<file path="src/rtl/riscv_pkg.sv">
// Shared definitions for the instruction fetch queue.
//   ifq_entry_s  : one queued instruction (address, data, RVC and illegal flags)
//   ILEN_C/ILEN_W: address increments for compressed / full-width instructions
//   RVC_OPC_FULL : low-bit opcode pattern that marks a 32-bit instruction
//   make_entry() : builds an entry from raw fetch data and derives its flags
package riscv_pkg;

  typedef struct packed {
    logic [31:0] addr;
    logic [31:0] data;
    logic        compressed;
    logic        illegal;
  } ifq_entry_s;

  localparam logic [31:0] ILEN_C       = 32'd2;
  localparam logic [31:0] ILEN_W       = 32'd4;
  localparam logic [1:0]  RVC_OPC_FULL = 2'b11;

  // Upper halfword is zeroed for compressed instructions so decode never
  // sees stale fetch bits there.
  function automatic ifq_entry_s make_entry(input logic [31:0] addr,
                                            input logic [31:0] data);
    ifq_entry_s e;
    e.addr       = addr;
    e.compressed = (data[1:0] != RVC_OPC_FULL);
    e.illegal    = (data[15:0] == 16'h0000);
    e.data       = e.compressed ? {16'h0000, data[15:0]} : data;
    return e;
  endfunction

endpackage

</file>
<file path="src/rtl/riscv_ifq_fifo.sv">
// Generic DEPTH-entry FIFO storage with pointers and occupancy count.
//   clock, reset    : rising-edge clock, async active-low reset
//   clr             : synchronous clear of pointers and count
//   push/wdata      : write one entry (caller guarantees !full)
//   pop/rdata       : drop head entry (caller guarantees !empty); rdata = head
//   count/empty/full: registered occupancy status
// Storage itself is not reset; only pointers and count are.
module riscv_ifq_fifo
  import riscv_pkg::*;
#(
  parameter  int  DEPTH   = 4,
  parameter  type entry_t = ifq_entry_s,
  localparam int  CNT_W   = $clog2(DEPTH) + 1,
  localparam int  PTR_W   = $clog2(DEPTH)
) (
  input  logic             clock,
  input  logic             reset,
  input  logic             clr,
  input  logic             push,
  input  entry_t           wdata,
  input  logic             pop,
  output entry_t           rdata,
  output logic [CNT_W-1:0] count,
  output logic             empty,
  output logic             full
);

  entry_t           mem_q [DEPTH];
  logic [PTR_W-1:0] wptr_q, wptr_d;
  logic [PTR_W-1:0] rptr_q, rptr_d;
  logic [CNT_W-1:0] count_q, count_d;

  // Pointers are exactly log2(DEPTH) bits, so increments wrap naturally.
  always_comb begin
    wptr_d  = wptr_q;
    rptr_d  = rptr_q;
    count_d = count_q;
    if (clr) begin
      wptr_d  = '0;
      rptr_d  = '0;
      count_d = '0;
    end else begin
      if (push) wptr_d = wptr_q + PTR_W'(1);
      if (pop)  rptr_d = rptr_q + PTR_W'(1);
      unique case ({push, pop})
        2'b10:   count_d = count_q + CNT_W'(1);
        2'b01:   count_d = count_q - CNT_W'(1);
        default: count_d = count_q;
      endcase
    end
  end

  always_ff @(posedge clock or negedge reset) begin
    if (!reset) begin
      wptr_q  <= '0;
      rptr_q  <= '0;
      count_q <= '0;
    end else begin
      wptr_q  <= wptr_d;
      rptr_q  <= rptr_d;
      count_q <= count_d;
    end
  end

  always_ff @(posedge clock) begin
    if (push && !clr) mem_q[wptr_q] <= wdata;
  end

  assign rdata = mem_q[rptr_q];
  assign count = count_q;
  assign empty = (count_q == '0);
  assign full  = (count_q == CNT_W'(DEPTH));

endmodule

</file>
<file path="src/rtl/riscv_ifq.sv">
// Instruction fetch queue between fetch unit and decode.
//   clock, reset      : rising-edge clock, async active-low reset
//   ifu_vld/addr/data : instruction from fetch; ifu_rdy = queue can accept
//   flush             : discard queue contents and sequence state
//   dec_vld/rdy       : head handshake to decode; dec_addr/data/compressed/
//                       illegal describe the head entry
//   ifq_count         : occupancy 0..DEPTH
//   seq_err           : sticky flag, a non-sequential address was enqueued
// Optional macro RISCV_IFQ_BYPASS_EN: when the queue is empty, the incoming
// instruction is presented to decode in the same cycle and, if taken, never
// written to storage.
module riscv_ifq
  import riscv_pkg::*;
#(
  parameter  int DEPTH = 4,
  localparam int CNT_W = $clog2(DEPTH) + 1
) (
  input  logic             clock,
  input  logic             reset,
  input  logic             ifu_vld,
  input  logic [31:0]      ifu_addr,
  input  logic [31:0]      ifu_data,
  output logic             ifu_rdy,
  input  logic             flush,
  output logic             dec_vld,
  input  logic             dec_rdy,
  output logic [31:0]      dec_addr,
  output logic [31:0]      dec_data,
  output logic             dec_compressed,
  output logic             dec_illegal,
  output logic [CNT_W-1:0] ifq_count,
  output logic             seq_err
);

  ifq_entry_s in_e, head_e, fifo_e;
  logic       empty, full, push, pop, enq;
  logic       rdy_q;
  logic       exp_vld_q, exp_vld_d;
  logic [31:0] exp_addr_q, exp_addr_d;
  logic       seq_err_q, seq_err_d;

  assign in_e = make_entry(ifu_addr, ifu_data);

  // rdy_q holds ifu_rdy low through reset and rises one edge after release.
  // Readiness uses the registered count only, so a full queue will not
  // admit an enqueue even when decode drains in the same cycle.
  assign ifu_rdy = rdy_q & ~full & ~flush;
  assign enq     = ifu_vld & ifu_rdy;

`ifdef RISCV_IFQ_BYPASS_EN
  logic byp;
  assign byp     = empty & ifu_vld & rdy_q & ~flush;
  assign dec_vld = (~empty | byp) & ~flush;
  assign head_e  = empty ? in_e : fifo_e;
  // A bypassed instruction taken by decode is never written.
  assign push    = enq & ~(byp & dec_rdy);
  assign pop     = ~empty & dec_vld & dec_rdy;
`else
  assign dec_vld = ~empty & ~flush;
  assign head_e  = fifo_e;
  assign push    = enq;
  assign pop     = dec_vld & dec_rdy;
`endif

  riscv_ifq_fifo #(.DEPTH(DEPTH), .entry_t(ifq_entry_s)) u_fifo (
    .clock (clock),
    .reset (reset),
    .clr   (flush),
    .push  (push),
    .wdata (in_e),
    .pop   (pop),
    .rdata (fifo_e),
    .count (ifq_count),
    .empty (empty),
    .full  (full)
  );

  // Sequence checker: every enqueue, bypassed or not, predicts the next
  // address; a mismatch against a valid prediction sets the sticky error.
  always_comb begin
    exp_vld_d  = exp_vld_q;
    exp_addr_d = exp_addr_q;
    seq_err_d  = seq_err_q;
    if (flush) begin
      exp_vld_d = 1'b0;
      seq_err_d = 1'b0;
    end else if (enq) begin
      if (exp_vld_q && (ifu_addr != exp_addr_q)) seq_err_d = 1'b1;
      exp_addr_d = ifu_addr + (in_e.compressed ? ILEN_C : ILEN_W);
      exp_vld_d  = 1'b1;
    end
  end

  always_ff @(posedge clock or negedge reset) begin
    if (!reset) begin
      rdy_q      <= 1'b0;
      exp_vld_q  <= 1'b0;
      exp_addr_q <= '0;
      seq_err_q  <= 1'b0;
    end else begin
      rdy_q      <= 1'b1;
      exp_vld_q  <= exp_vld_d;
      exp_addr_q <= exp_addr_d;
      seq_err_q  <= seq_err_d;
    end
  end

  assign dec_addr       = head_e.addr;
  assign dec_data       = head_e.data;
  assign dec_compressed = head_e.compressed;
  assign dec_illegal    = head_e.illegal;
  assign seq_err        = seq_err_q;

endmodule

</file>
<file path="config.mk">
export PLATFORM = ihp-sg13g2
export DESIGN_NAME = riscv_ifq
export DESIGN_NICKNAME = d
export VERILOG_FILES = /design/src/rtl/riscv_pkg.sv /design/src/rtl/riscv_ifq_fifo.sv /design/src/rtl/riscv_ifq.sv
export SDC_FILE = /design/constraint.sdc
export NUM_CORES = 1
export LEC_CHECK = 0
export CAP_MARGIN = 10
export CORE_ASPECT_RATIO = 1.5
export CORE_MARGIN = 20
export CORE_UTILIZATION = 30
export CTS_BUF_LIST = sg13g2_buf_16
export DETAILED_ROUTE_END_ITERATION = 6
export DONT_BUFFER_PORTS = 1
export PLACE_DENSITY_LB_ADDON = 0.05
export SLEW_MARGIN = 20
export SYNTH_ARGS = -nofsm -noshare
export SYNTH_HDL_FRONTEND = slang
export SYNTH_HIERARCHICAL = 1
export SYNTH_SLANG_ARGS = --single-unit
</file>
<file path="constraint.sdc">
create_clock -name clock -period 1.5 [get_ports clock]
set_clock_uncertainty 0.05 [all_clocks]
set_input_delay 0.15 -clock clock [delete_from_list [all_inputs] [get_ports clock]]
set_output_delay 0.15 -clock clock [all_outputs]
set_load 0.05 [all_outputs]
</file>
==> results of run 1 <==
-- worst max-delay path, cell delays in order, from the launching register on --
cell	delay (ns)
sg13g2_dfrbpq_2	0.18
sg13g2_nor2_2	0.04
sg13g2_and2_1	0.08
sg13g2_or4_1	0.21
sg13g2_inv_4	0.04
sg13g2_nand2b_2	0.09
sg13g2_nor3_2	0.14
sg13g2_buf_4	0.17
sg13g2_buf_2	0.14
sg13g2_mux2_1	0.17
-- routing by layer --
layer / vias up / track usage / share of wire
Metal5: - / 0 / 0.0015
Metal3: 58 / 0.108 / 0.45
Metal1: 4572 / - / -
Metal4: 12 / 0 / 0.0055
Metal2: 3902 / 0.164 / 0.55
-- kinds of logic (layout without fill, tap and decap cells) --
| group | Yosys count | count (layout) |
|---|---|---|
| AO/OA/AOI/OAI | 35 | 35 |
| XOR/XNOR | 68 | 68 |
| buffers and inverters | 73 | 295 |
| flip-flops | 306 | 306 |
| multiplexers | 335 | 335 |
| other | 2 | 290 |
| AND/OR/NAND/NOR | 142 | 142 |
-- flip-flops by register name, summed over array words and instances (netlist names) --
| name | count |
|---|---|
| u_fifo/count | 3 |
| exp_addr_q | 32 |
| u_fifo/wptr_q | 2 |
| exp_vld_q | 1 |
| rdy_q | 1 |
| u_fifo/rptr_q | 2 |
| u_fifo/mem_q | 264 |
| seq_err | 1 |
-- cell usage in the layout, fill, tap and decap left out, types with 18 or more instances in the layout --
master / instances
sg13g2_o21ai_1: 32
sg13g2_buf_16: 58
sg13g2_and2_1: 27
sg13g2_antennanp: 25
sg13g2_dfrbpq_1: 303
sg13g2_buf_8: 101
sg13g2_nand2_1: 36
sg13g2_xor2_1: 56
sg13g2_tiehi: 265
sg13g2_buf_2: 22
sg13g2_buf_1: 37
sg13g2_mux2_1: 269
sg13g2_nand4_1: 18
sg13g2_dlygate4sd3_1: 53
sg13g2_mux4_1: 66
-- worst paths after layout --
kind / depth (start not counted) / to / slack [ns]
max: 9 / u_fifo/mem_q[2][50]$_DFFE_PP_ / 0.05
min: 3 / exp_addr_q[17]$_DFFE_PN0P_ / 0.04
max reg2reg: 9 / u_fifo/mem_q[2][50]$_DFFE_PP_ / 0.05
min reg2reg: 2 / exp_addr_q[24]$_DFFE_PN0P_ / 0.24
max in group asynchronous: 1 / u_fifo/wptr_q[1]$_DFFE_PN0P_ / 0.71
min in group asynchronous: 2 / exp_addr_q[25]$_DFFE_PN0P_ / 0.49
-- stage by stage --
step,worst slack (ns),TNS (ns),utilization,hold slack (ns)
final,0.0453,0,0.395,0.0357
after detailed placement,0.00272,0,0.350,0.172
after floorplan,-0.0529,-9.21,-,0.181
after global routing,-0.0342,-0.587,0.394,0.0121
after global placement,0.0195,0,0.350,0.171
after CTS,-0.00330,-0.00454,0.387,-0.0973
-- synthesized netlist by cell type, drive strengths merged, types with 12 or more instances --
cell type | number | area share
nand4 | 18 | 0.0075
nor4 | 13 | 0.0059
mux4 | 66 | 0.097
and2 | 27 | 0.0094
xor2 | 56 | 0.031
buf | 61 | 0.032
nand2 | 36 | 0.010
xnor2 | 12 | 0.0067
nor3 | 12 | 0.0053
nor2 | 12 | 0.0035
inv | 12 | 0.0025
o21ai | 32 | 0.011
dfrbpq | 306 | 0.58
mux2 | 269 | 0.19
-- power groups by stage --
| stage | sequential [mW] | clock [mW] | combinational (mW) |
|---|---|---|---|
| after detailed placement | 12.7 | 0 | 3.41 |
| after floorplan | 12.6 | 0 | 2.16 |
| final | 12.6 | 7.40 | 3.58 |
| after global routing | 12.7 | 7.85 | 3.81 |
| after global placement | 12.7 | 0 | 3.41 |
| after CTS | 12.6 | 7.55 | 3.60 |
-- layout make-up --
cell class	count	area, sq um
Fill cell	5023	51600
Sequential cell	306	15000
Multi-Input combinational cell	580	10100
Timing Repair Buffer	233	4250
Clock buffer	50	2270
Tie cell	265	1920
Antenna cell	25	136
Inverter	12	70.8
-- timing repair --
action | 4_1_cts | 5_1_grt
hold buffers | 50 | 4
setup endpoints to repair | 65 | 159
gates resized for setup | 11 | 41
setup buffers | 2 | 9
hold endpoints to repair | 274 | 15
pin swaps | 0 | 3
==> results by stage, run 1 <==
Outcome:
- The flow ran to the end, but the final reports show violations.
- The final reports fail on max-fanout violations.

Clocking:
- CTS built an H-tree with a depth of 3.
- TritonCTS built the clock tree.
- The buffer type at the clock tree root is sg13g2_buf_16.
- The total CTS buffers is 48.
- No sink is reached through more buffers than the 3 on the longest clock path.
- The clock latency on the worst-skew pair is 0.27 ns.
- The clock net in this run drives a total of 306 sinks.
- The clock input transition at the sequential cells of the worst setup and hold paths is 0.03 ns.

Power:
- The internal portion of total power is 19.1 mW.
- The share of total power dissipated in sequential elements is 0.535.
- The analysis attributes to net switching a power of 4.54 mW.
- Dividing total power by cell area gives a power density of 701 nW/um^2.
- Of the total power, the share spent switching nets is 0.192.
- The share of total power dissipated in the clock network is 0.313.
- The power after layout is 23.6 mW.
- The proportion of power drawn by combinational gates is 0.152.
- The analysis attributes to cell leakage a power of 3500 nW.
- The worst-case IR drop observed on VDD is 6.87 mV.

Worst setup path:
- The endpoint class of the critical path is a flop.
- The launch point of the critical path is u_fifo/count[0]$_DFFE_PN0P_.
- The worst setup path category is flop to flop.
- STA classifies the critical path startpoint as a flop.
- The worst endpoint data arrival time is 1.55 ns.
- The source of the worst register-to-register timing path is u_fifo/count[0]$_DFFE_PN0P_.
- The endpoint required time on the critical path is 1.60 ns.
- Of all nets on the critical path, the largest fanout is 6.

Cells and area:
- After the last flow step, the layout net total stands at 1,515.
- The share of final-layout standard cells stronger than drive strength 1 is 0.142.
- The number of cells in the finished layout apart from fillers is 1,471.
- The synthesis-to-finish area growth is 29.8%.
- Summing all non-filler instances in the final layout gives an area of 33,700 sq um.

Drt:
- For this run, design rule violations remaining after detail routing come to 0.
- The per-cell via count in the routed design is 5.81.
- Dividing the detail-routed wire length by the instance count gives 38.8 um.
- The detailed-routed wire length on Metal3 is 25,400 um.
- The routed layout has 8,544 vias.
- The first detailed-routing pass ran for 6 iterations.
- The iteration-0 DRC count of the detailed router is 187.
- Wire segments on Metal4 add up to 313 um in the final route.
- The routed length on Metal2 is 31,200 um.
- In this run the remaining antenna-violating nets after routing total 0.
- The overall routed net length is 57,000 um.

Yosys:
- After synthesis, the share of cell area in mux cells is 0.285.
- The synthesized netlist contains 32 unique library cells.
- Of the total synthesized cell area, the portion taken by XOR and XNOR cells is 0.0380.
- The complex-gate fraction of the synthesized area is 0.0124.
- The share of the Yosys chip area taken by registers is 0.577.
- The mapped netlist covers 26,000 sq um.
- The Yosys step of the flow raised 4 warnings.
- The leading register cell type out of synthesis is sg13g2_dfrbpq_1.
- By area, the combinational part of the netlist is dominated by multiplexers.
- Synthesis handed over a netlist of 961 instances.
- The post-synthesis register bit count is 306.
- In this run the mean area of a mapped cell was 27.0 sq um.
- The share of synthesized cell area in and, or, nand and nor gates is 0.0521.

Global route:
- The via count of the first global-routing pass came to 9,344.
- Entering global routing, the biggest net connects 43 pins.
- The initial antenna violation count is 5.
- The first-pass GRT wire length is 81,500 um.
- The final global-route overflow total is 0.
- In the global route stage, overall resource usage came out at 0.0667.

Timing:
- The count of endpoints failing hold in the final timing report is 0.
- The worst pin sits at a relative slew slack of 0.840.
- The final max-slew violation count came to 0.
- The max-fanout violation count is 2.
- The share of the clock period used by the worst path after layout is 0.970.
- The transition time at the pin with the least slew margin is 0.402 ns.
- The final number of setup-violating endpoints is 0.
- Derived from the worst setup path, the maximum achievable clock frequency is 687 MHz.
- The worst path in the final design needs a cycle of 1.45 ns, including I/O delays and setup.
- Setup repair after global routing could not meet its margin everywhere.

Floorplanning:
- The die area is 112,000 sq um.
- Tap insertion was completed with 0 tapcells.
- The floorplan step defined a core boundary enclosing 85,300 sq um.
- The starting density of the core is 0.305.
- The number of placed I/O pins is 141.
- In this run the core area contains 94 standard-cell rows.
- The die extent in y is 400 um.
- In this run the horizontal extent of the chip is 280 um.

Min path:
- The worst min-delay path class is input port to flop.
- The startpoint of the most critical hold path is ifu_addr[16].

Place:
- The cell area after placement is 29,900 sq um.
- In this run, placement finished with an instance count of 1,330.
- In this run the tool buffered the top-level ports with 0 buffer cells.
- After legalization and detailed placement, the total HPWL measured 39,500 um.
- The final estimated routing congestion in global placement is 0.502.

Run:
- The number of maximum-capacitance constraint violations is 0.
No activity file was read; power rests on OpenSTA's default activity.
==> run 2, diff against run 1 <==
--- a/config.mk
+++ b/config.mk
@@ -6,14 +6,16 @@
 export NUM_CORES = 1
 export LEC_CHECK = 0
 export CAP_MARGIN = 10
-export CORE_ASPECT_RATIO = 1.5
+export CELL_PAD_IN_SITES_DETAIL_PLACEMENT = 1
+export CELL_PAD_IN_SITES_GLOBAL_PLACEMENT = 2
+export CORE_ASPECT_RATIO = 0.7
 export CORE_MARGIN = 20
 export CORE_UTILIZATION = 30
 export CTS_BUF_LIST = sg13g2_buf_16
 export DETAILED_ROUTE_END_ITERATION = 6
 export DONT_BUFFER_PORTS = 1
 export PLACE_DENSITY_LB_ADDON = 0.05
-export SLEW_MARGIN = 20
+export SLEW_MARGIN = 30
 export SYNTH_ARGS = -nofsm -noshare
 export SYNTH_HDL_FRONTEND = slang
 export SYNTH_HIERARCHICAL = 1
==> results by stage, run 2 (same netlist as run 1, synthesis figures left out) <==
Outcome:
- The run finished, with violations left.
- The checks that failed: max-fanout violations.

Power:
- The internal portion of total power is 19.1 mW (+0.31%).
- The switching power as a share of total power is 0.194 (+0.00125).
- The clock network fraction of design power was 0.313 (about the same).
- The switching power is 4.60 mW (+1.1%).
- The maximum ir drop on the vdd rail is 10.8 mV (+57%).
- The part of the power in registers is 0.533 (-0.002).
- The power after layout is 23.7 mW (+0.47%).
- The cell leakage power is 3390 nW (-3.1%).
- The proportion of power drawn by combinational gates is 0.154 (+0.002).
- The power per unit of standard cell area is 706 nW/um^2 (+0.72%).

Drt:
- The mean routed wirelength per cell is 39.7 um (+2.4%).
- The per-cell via count in the routed design is 5.91 (+1.8%).
- The count of TritonRoute iterations in the first routing pass is 4 (-2).
- The detailed-route via count is 8,603 (+0.69%).
- The number of nets still failing antenna checks after routing is 0 (unchanged).
- The remaining design rule violation count was 0 (unchanged).
- The iteration-0 DRC count of the detailed router is 208 (+11%).
- The overall routed net length is 57,700 um (+1.3%).

Timing:
- The summed negative setup slack over all endpoints is 0 ns (unchanged).
- The share of the clock period used by the worst path after layout is 0.946 (-0.0242).
- The worst hold slack after final layout is 0.0326 ns (-0.00310 ns).
- The transition time at the pin with the least slew margin came to 0.340 ns (-0.0617 ns).
- The smallest setup slack after layout is 0.0815 ns (+0.0363 ns).
- The maximum clock frequency is 705 MHz (+2.6%).
- Setup repair after global routing could not meet its margin everywhere.
- The final max-slew violation count is 0 (unchanged).
- The count of endpoints failing hold in the final timing report came to 0 (unchanged).
- The max-fanout violation count is 1 (-1).
- The final number of setup-violating endpoints came to 0 (unchanged).
- The minimum clock period came to 1.42 ns (-0.0363 ns).
- The remaining max-slew budget at the tightest pin came to 0.864 (+0.0246).

Clocking:
- The number of H-tree levels was 3 (unchanged).
- The CTS tree is built.
- The clock input transition at the sequential cells of the worst setup and hold paths is 0.03 ns (about the same).
- The total CTS buffers was 48 (unchanged).
- The buffer type at the clock tree root is sg13g2_buf_16.
- The clock sink count came to 306 (unchanged).
- The maximum root-to-sink buffer count was 3 (unchanged).
- The clock latency on the worst-skew pair is 0.27 ns (about the same).

Worst setup path:
- The count of cell instances traversed by the critical path was 9 (unchanged).
- The internal reg-to-reg setup slack is 0.08 ns (+0.04 ns).
- Traced cell by cell, the critical path runs through nor2_2 > and2_1 > or4_1 > inv_4 > nand2b_2 > nor3_2 > buf_8 > buf_1 > mux2_1.
- The worst setup path category is flop to flop.
- In this run the worst setup path terminates at u_fifo/mem_q[0][35]$_DFFE_PP_.
- The endpoint required time on the critical path is 1.60 ns (about the same).
- The worst register-to-register path ends at u_fifo/mem_q[0][35]$_DFFE_PP_.
- The worst register-to-register path begins at u_fifo/count[0]$_DFFE_PN0P_.
- The number of buffers and inverters on the critical path came to 3 (unchanged).
- The most critical setup path has its startpoint at u_fifo/count[0]$_DFFE_PN0P_.
- The delay of the slowest cell on the worst path is 0.20 ns (about the same).
- Broken down by cell family, the worst path's largest delay share belongs to simple AND/OR/NAND/NOR gates.
- STA classifies the critical path endpoint as a flop.
- The worst setup path is launched from a flop.
- The biggest fanout along the worst timing path was 8 (+2).
- The worst endpoint data arrival time is 1.52 ns (-0.03 ns).
- The worst reg-to-reg path cell count is 9 (unchanged).
- For this design, the slowest cell found on the critical path is sg13g2_or4_1.

Place:
- The total placed cells including tap cells is 1,335 (+0.38%).
- The detailed-placement wirelength estimate came to 39,700 um (+0.32%).
- The setup slack at placement is 0.0268 ns (+0.0241 ns).
- The number of input and output port buffers inserted is 0 (unchanged).
- The final estimated routing congestion in global placement was 0.482 (-4.0%).

Global route:
- The final global-route overflow total is 0 (unchanged).
- The via count of the first global-routing pass is 10.1k (+7.9%).
- The first-pass GRT wire length was 83,900 um (+2.9%).
- The initial antenna violation count is 0 (-5).
- The overall routing resource usage is 0.0670 (+0.000285).
- The largest net degree at the start of global routing is 43 (unchanged).

Cells and area:
- The number of nets in the final layout is 1,524 (+0.59%).
- The fill cell instance count of the final layout came to 5,323 (+6.0%).
- The register with the most flip-flops in the final layout is u_fifo/mem_q.
- The number of cells in the finished layout apart from fillers is 1,455 (-1.1%).
- The most common cell after layout, fill and taps aside is sg13g2_dfrbpq_1.
- The share of final-layout standard cells stronger than drive strength 1 came to 0.140 (-0.00294).
- The synthesis-to-finish area growth is 29.5%.
- The flip-flop count of the largest register, all copies and words added is 264 (unchanged).
- The antenna diode count is 0 (-100%).
- The library cells used most frequently in the layout, excluding fill and tap cells, are sg13g2_dfrbpq_1, sg13g2_mux2_1, sg13g2_tiehi.

Run:
- The number of maximum-capacitance constraint violations was 0 (unchanged).

Floorplanning:
- The count of inserted tapcells is 0 (unchanged).
- The number of placed I/O pins is 141 (unchanged).
- The core area is 85,000 sq um (-0.32%).
- The starting density of the core is 0.305 (+0.000988).
- The die extent in y is 286 um (-29%).
- The number of core rows was 64 (-32%).
- The die area was 112,000 sq um (about the same).
- The horizontal die dimension is 392 um (+40%).

Min path:
- In this run the worst hold path is classified as input port to flop.
## run 2: cell count changes in the layout (fill, tap and decap cells not counted)
cell,before,now
sg13g2_antennanp,25,0
sg13g2_buf_1,37,50
sg13g2_buf_16,58,57
sg13g2_buf_2,22,20
sg13g2_buf_4,12,8
sg13g2_buf_8,101,105
sg13g2_dlygate4sd3_1,53,52
## run 2: tightest hold or removal path, stage by stage
cell	delay (ns)
sg13g2_nand3_1	0.04
sg13g2_xor2_1	0.08
sg13g2_o21ai_1	0.05
## run 2: area by class of cell
type	count	area [sq um]	share of cell area
flip-flops and latches	306	15000	0.446
tie cells	265	1920	0.0572
inverters	12	70.8	0.00210
repair buffers	242	4300	0.128
clock buffers	50	2270	0.0674
multi-input cells	580	10100	0.299
## run 2: worst min-delay path by stage
stage	to	cells past startpoint	from	slack (ns)
floorplan	exp_vld_q$_DFFE_PN0P_	1	flush	0.18
global placement	u_fifo/wptr_q[1]$_DFFE_PN0P_	1	flush	0.20
detailed placement	u_fifo/count[0]$_DFFE_PN0P_	1	flush	0.21
CTS	seq_err$_DFFE_PN0P_	0	reset	-0.1
global route	exp_addr_q[30]$_DFFE_PN0P_	2	ifu_addr[30]	0.008
finish	exp_addr_q[17]$_DFFE_PN0P_	3	ifu_addr[16]	0.03
## run 2: routing by layer
layer   wire (um)  part of all wire  GRT usage  up-vias
Metal5          0                 0          0        -
Metal3      28900              0.50      0.125       21
Metal4        114            0.0020          0        0
Metal1          -                 -          -     4554
Metal2      28700              0.50      0.144     4028
## run 2: stage by stage
step | cell area, sq um | utilization
after floorplan | 28300 | -
after global placement | 30200 | 0.355
after detailed placement | 30200 | 0.355
after CTS | 33300 | 0.391
after global routing | 33600 | 0.396
final | 33600 | 0.396
## run 2: power by group through the flow
stage | sequential (mW) | combinational [mW] | clock [mW]
finish | 12.6 | 3.66 | 7.42
global route | 12.7 | 3.90 | 7.87
CTS | 12.7 | 3.69 | 7.58
detailed placement | 12.7 | 3.51 | 0
global placement | 12.7 | 3.50 | 0
floorplan | 12.6 | 2.16 | 0
## run 2: what timing repair did
action                     4_1_cts  5_1_grt
hold buffers                    51        2
hold endpoints to repair       273        5
pin swaps                        0        1
setup endpoints to repair       56      166
setup buffers                    0       15
resized for setup                2       24
==> run 3, diff against run 2 <==
--- a/config.mk
+++ b/config.mk
@@ -15,6 +15,7 @@
 export DETAILED_ROUTE_END_ITERATION = 6
 export DONT_BUFFER_PORTS = 1
 export PLACE_DENSITY_LB_ADDON = 0.05
+export RECOVER_POWER = 25
 export SLEW_MARGIN = 30
 export SYNTH_ARGS = -nofsm -noshare
 export SYNTH_HDL_FRONTEND = slang
==> results by stage, run 3 (same netlist as run 1, synthesis figures left out) <==
Power:
- The power per unit of standard cell area is 707 nW/um^2 (+0.14%).
- The cell leakage power came to 3390 nW (about the same).
- The maximum ir drop on the vdd rail was 10.8 mV (unchanged).

Drt:
- The number of nets still failing antenna checks after routing is 0 (unchanged).
- The per-cell via count in the routed design came to 5.93 (+0.22%).
- The detailed-route via count is 8,622 (+0.22%).
- The mean routed wirelength per cell is 39.7 um (unchanged).
- The count of TritonRoute iterations in the first routing pass was 4 (unchanged).
- The iteration-0 DRC count of the detailed router is 206 (-0.96%).
- The overall routed net length is 57,700 um (unchanged).
- The remaining design rule violation count is 0 (unchanged).

Timing:
- The count of endpoints failing hold in the final timing report was 0 (unchanged).
- The max-fanout violation count is 1 (unchanged).
- The share of the clock period used by the worst path after layout is 0.946 (about the same).
- The remaining max-slew budget at the tightest pin came to 0.511 (-0.354).
- The minimum clock period is 1.42 ns (-0.0000201 ns).
- The transition time at the pin with the least slew margin is 1.23 ns (+0.887 ns).
- Setup repair after global routing could not meet its margin everywhere.
- The maximum clock frequency is 705 MHz (about the same).
- The final number of setup-violating endpoints was 0 (unchanged).
- The worst hold slack after final layout was 0.0324 ns (-0.000195 ns).
- The final max-slew violation count was 0 (unchanged).

Floorplanning:
- The number of placed I/O pins is 141 (unchanged).
- The count of inserted tapcells is 0 (unchanged).
- The number of core rows came to 64 (unchanged).
- The starting density of the core is 0.305 (unchanged).
- The core area is 85,000 sq um (unchanged).
- The die area is 112,000 sq um (unchanged).
- The die extent in y is 286 um (unchanged).
- The horizontal die dimension came to 392 um (unchanged).

Cells and area:
- The flip-flop count of the largest register, all copies and words added came to 264 (unchanged).
- The register with the highest flop count is u_fifo/mem_q.
- The area occupied by registers came to 15,000 sq um (unchanged).
- The antenna diode count is 0 (unchanged).
- The area growth from synthesis to layout is 29.3%.
- The number of cells in the finished layout apart from fillers is 1,455 (unchanged).
- The share of final-layout standard cells stronger than drive strength 1 is 0.138 (-0.00137).
- In the layout the commonest cells are sg13g2_dfrbpq_1, sg13g2_mux2_1, sg13g2_tiehi.
- The library cell used most frequently in the layout, excluding fill and tap cells, is sg13g2_dfrbpq_1.
- The number of nets in the final layout is 1,524 (unchanged).
- The fill cell instance count of the final layout came to 5,327 (+0.075%).
- The multi-input combinational cell area came to 10,100 sq um (unchanged).

Min path:
- The worst min-delay path class is input port to flop.
- In this run the most critical hold path is launched from ifu_addr[16].

Clocking:
- The buffer type at the clock tree root is sg13g2_buf_16.
- The total CTS buffers was 48 (unchanged).
- The number of H-tree levels was 3 (unchanged).
- TritonCTS built the clock tree.
- The clock latency on the worst-skew pair is 0.27 ns (about the same).
- The clock input transition at the sequential cells of the worst setup and hold paths was 0.03 ns (about the same).
- The clock sink count is 306 (unchanged).
- The maximum root-to-sink buffer count is 3 (unchanged).

Worst setup path:
- The end of the worst register-to-register path is u_fifo/mem_q[0][35]$_DFFE_PP_.
- The biggest fanout along the worst timing path came to 8 (unchanged).
- The worst reg-to-reg path cell count is 9 (unchanged).
- The worst setup path is captured at a flop.
- The source of the worst register-to-register timing path is u_fifo/count[0]$_DFFE_PN0P_.
- In this run the worst setup path terminates at u_fifo/mem_q[0][35]$_DFFE_PP_.
- The worst endpoint data arrival time is 1.52 ns (about the same).
- The launch point of the critical path is u_fifo/count[0]$_DFFE_PN0P_.
- The internal reg-to-reg setup slack is 0.08 ns (about the same).
- The category of the worst setup path launch point is a flop.
- The endpoint required time on the critical path was 1.60 ns (about the same).
- The worst setup path category is flop to flop.

Global route:
- The first-pass GRT wire length came to 83,900 um (unchanged).
- The global routing usage on Metal3 is 0.125 (unchanged).
- The fraction of Metal2 tracks used by global routing is 0.144 (unchanged).
- The final global-route overflow total came to 0 (unchanged).
- The fraction of Metal4 tracks used by global routing is 0 (unchanged).
- The largest net degree at the start of global routing came to 43 (unchanged).
- The via count of the first global-routing pass was 10.1k (unchanged).
- The global-route layer with the greatest usage is Metal2.
- The initial antenna violation count is 0 (unchanged).
- The overall routing resource usage came to 0.0670 (unchanged).

Outcome:
- The final reports fail on max-capacitance violations, max-fanout violations.
- The flow ran to the end, but the final reports show violations.

Place:
- The detailed-placement wirelength estimate was 39,700 um (unchanged).
- The final estimated routing congestion in global placement is 0.482 (unchanged).
- The number of input and output port buffers inserted is 0 (unchanged).
- The total placed cells including tap cells was 1,335 (unchanged).

Run:
- The number of maximum-capacitance constraint violations is 1 (+1).
-- run 3: changes by cell type in the layout (fill, tap and decap cells not counted) --
cell and change:
sg13g2_buf_1 +2, sg13g2_buf_16 -1, sg13g2_buf_8 -1
-- run 3: area by class of cell --
| cell class | count | area share |
|---|---|---|
| timing repair buffer | 242 | 0.127 |
| clock buffer | 50 | 0.0676 |
| inverter | 12 | 0.00211 |
| multi-input combinational | 580 | 0.300 |
| sequential | 306 | 0.447 |
| tie | 265 | 0.0573 |
-- run 3: layer usage --
layer	routed length, um	up-vias
Metal1	-	4554
Metal2	28600	4043
Metal3	28900	25
Metal4	145	0
Metal5	0	-
-- run 3: where the power goes --
part / total (mW) / internal, mW / switching [mW]
combinational: 3.65 / 1.96 / 1.69
sequential: 12.6 / 12.3 / 0.340
clock: 7.42 / 4.85 / 2.57
-- run 3: worst min path at each step --
stage,to,slack [ns],depth (start not counted)
6_report,exp_addr_q[17]$_DFFE_PN0P_,0.03,3
5_1_grt,exp_addr_q[30]$_DFFE_PN0P_,0.008,2
4_1_cts,seq_err$_DFFE_PN0P_,-0.1,0
3_5_place_dp,u_fifo/count[0]$_DFFE_PN0P_,0.21,1
3_3_place_gp,u_fifo/wptr_q[1]$_DFFE_PN0P_,0.20,1
2_1_floorplan,exp_vld_q$_DFFE_PN0P_,0.18,1
-- run 3: worst max-delay path, stage by stage (launching register included) --
cell	delay (ns)
sg13g2_dfrbpq_2	0.19
sg13g2_nor2_2	0.04
sg13g2_and2_1	0.08
sg13g2_or4_1	0.20
sg13g2_inv_4	0.04
sg13g2_nand2b_2	0.09
sg13g2_nor3_2	0.12
sg13g2_buf_8	0.13
sg13g2_buf_1	0.16
sg13g2_mux2_1	0.19
-- run 3: through the flow --
step	power (mW)	worst slack [ns]	util	area (sq um)	TNS, ns
floorplan	14.8	-0.0529	-	28300	-9.21
global placement	16.3	0.0241	0.355	30200	0
detailed placement	16.3	0.0268	0.355	30200	0
CTS	23.9	0.00601	0.391	33300	0
global route	24.5	-0.0167	0.395	33600	-0.0976
finish	23.7	0.0815	0.395	33600	0
-- run 3: what timing repair did --
item                                   CTS  global route
gates resized for setup                  2            24
endpoints found under the hold margin  273             5
pin swaps                                0             1
setup buffers                            0            15
hold buffers                            51             2
setup endpoints to repair               56           166
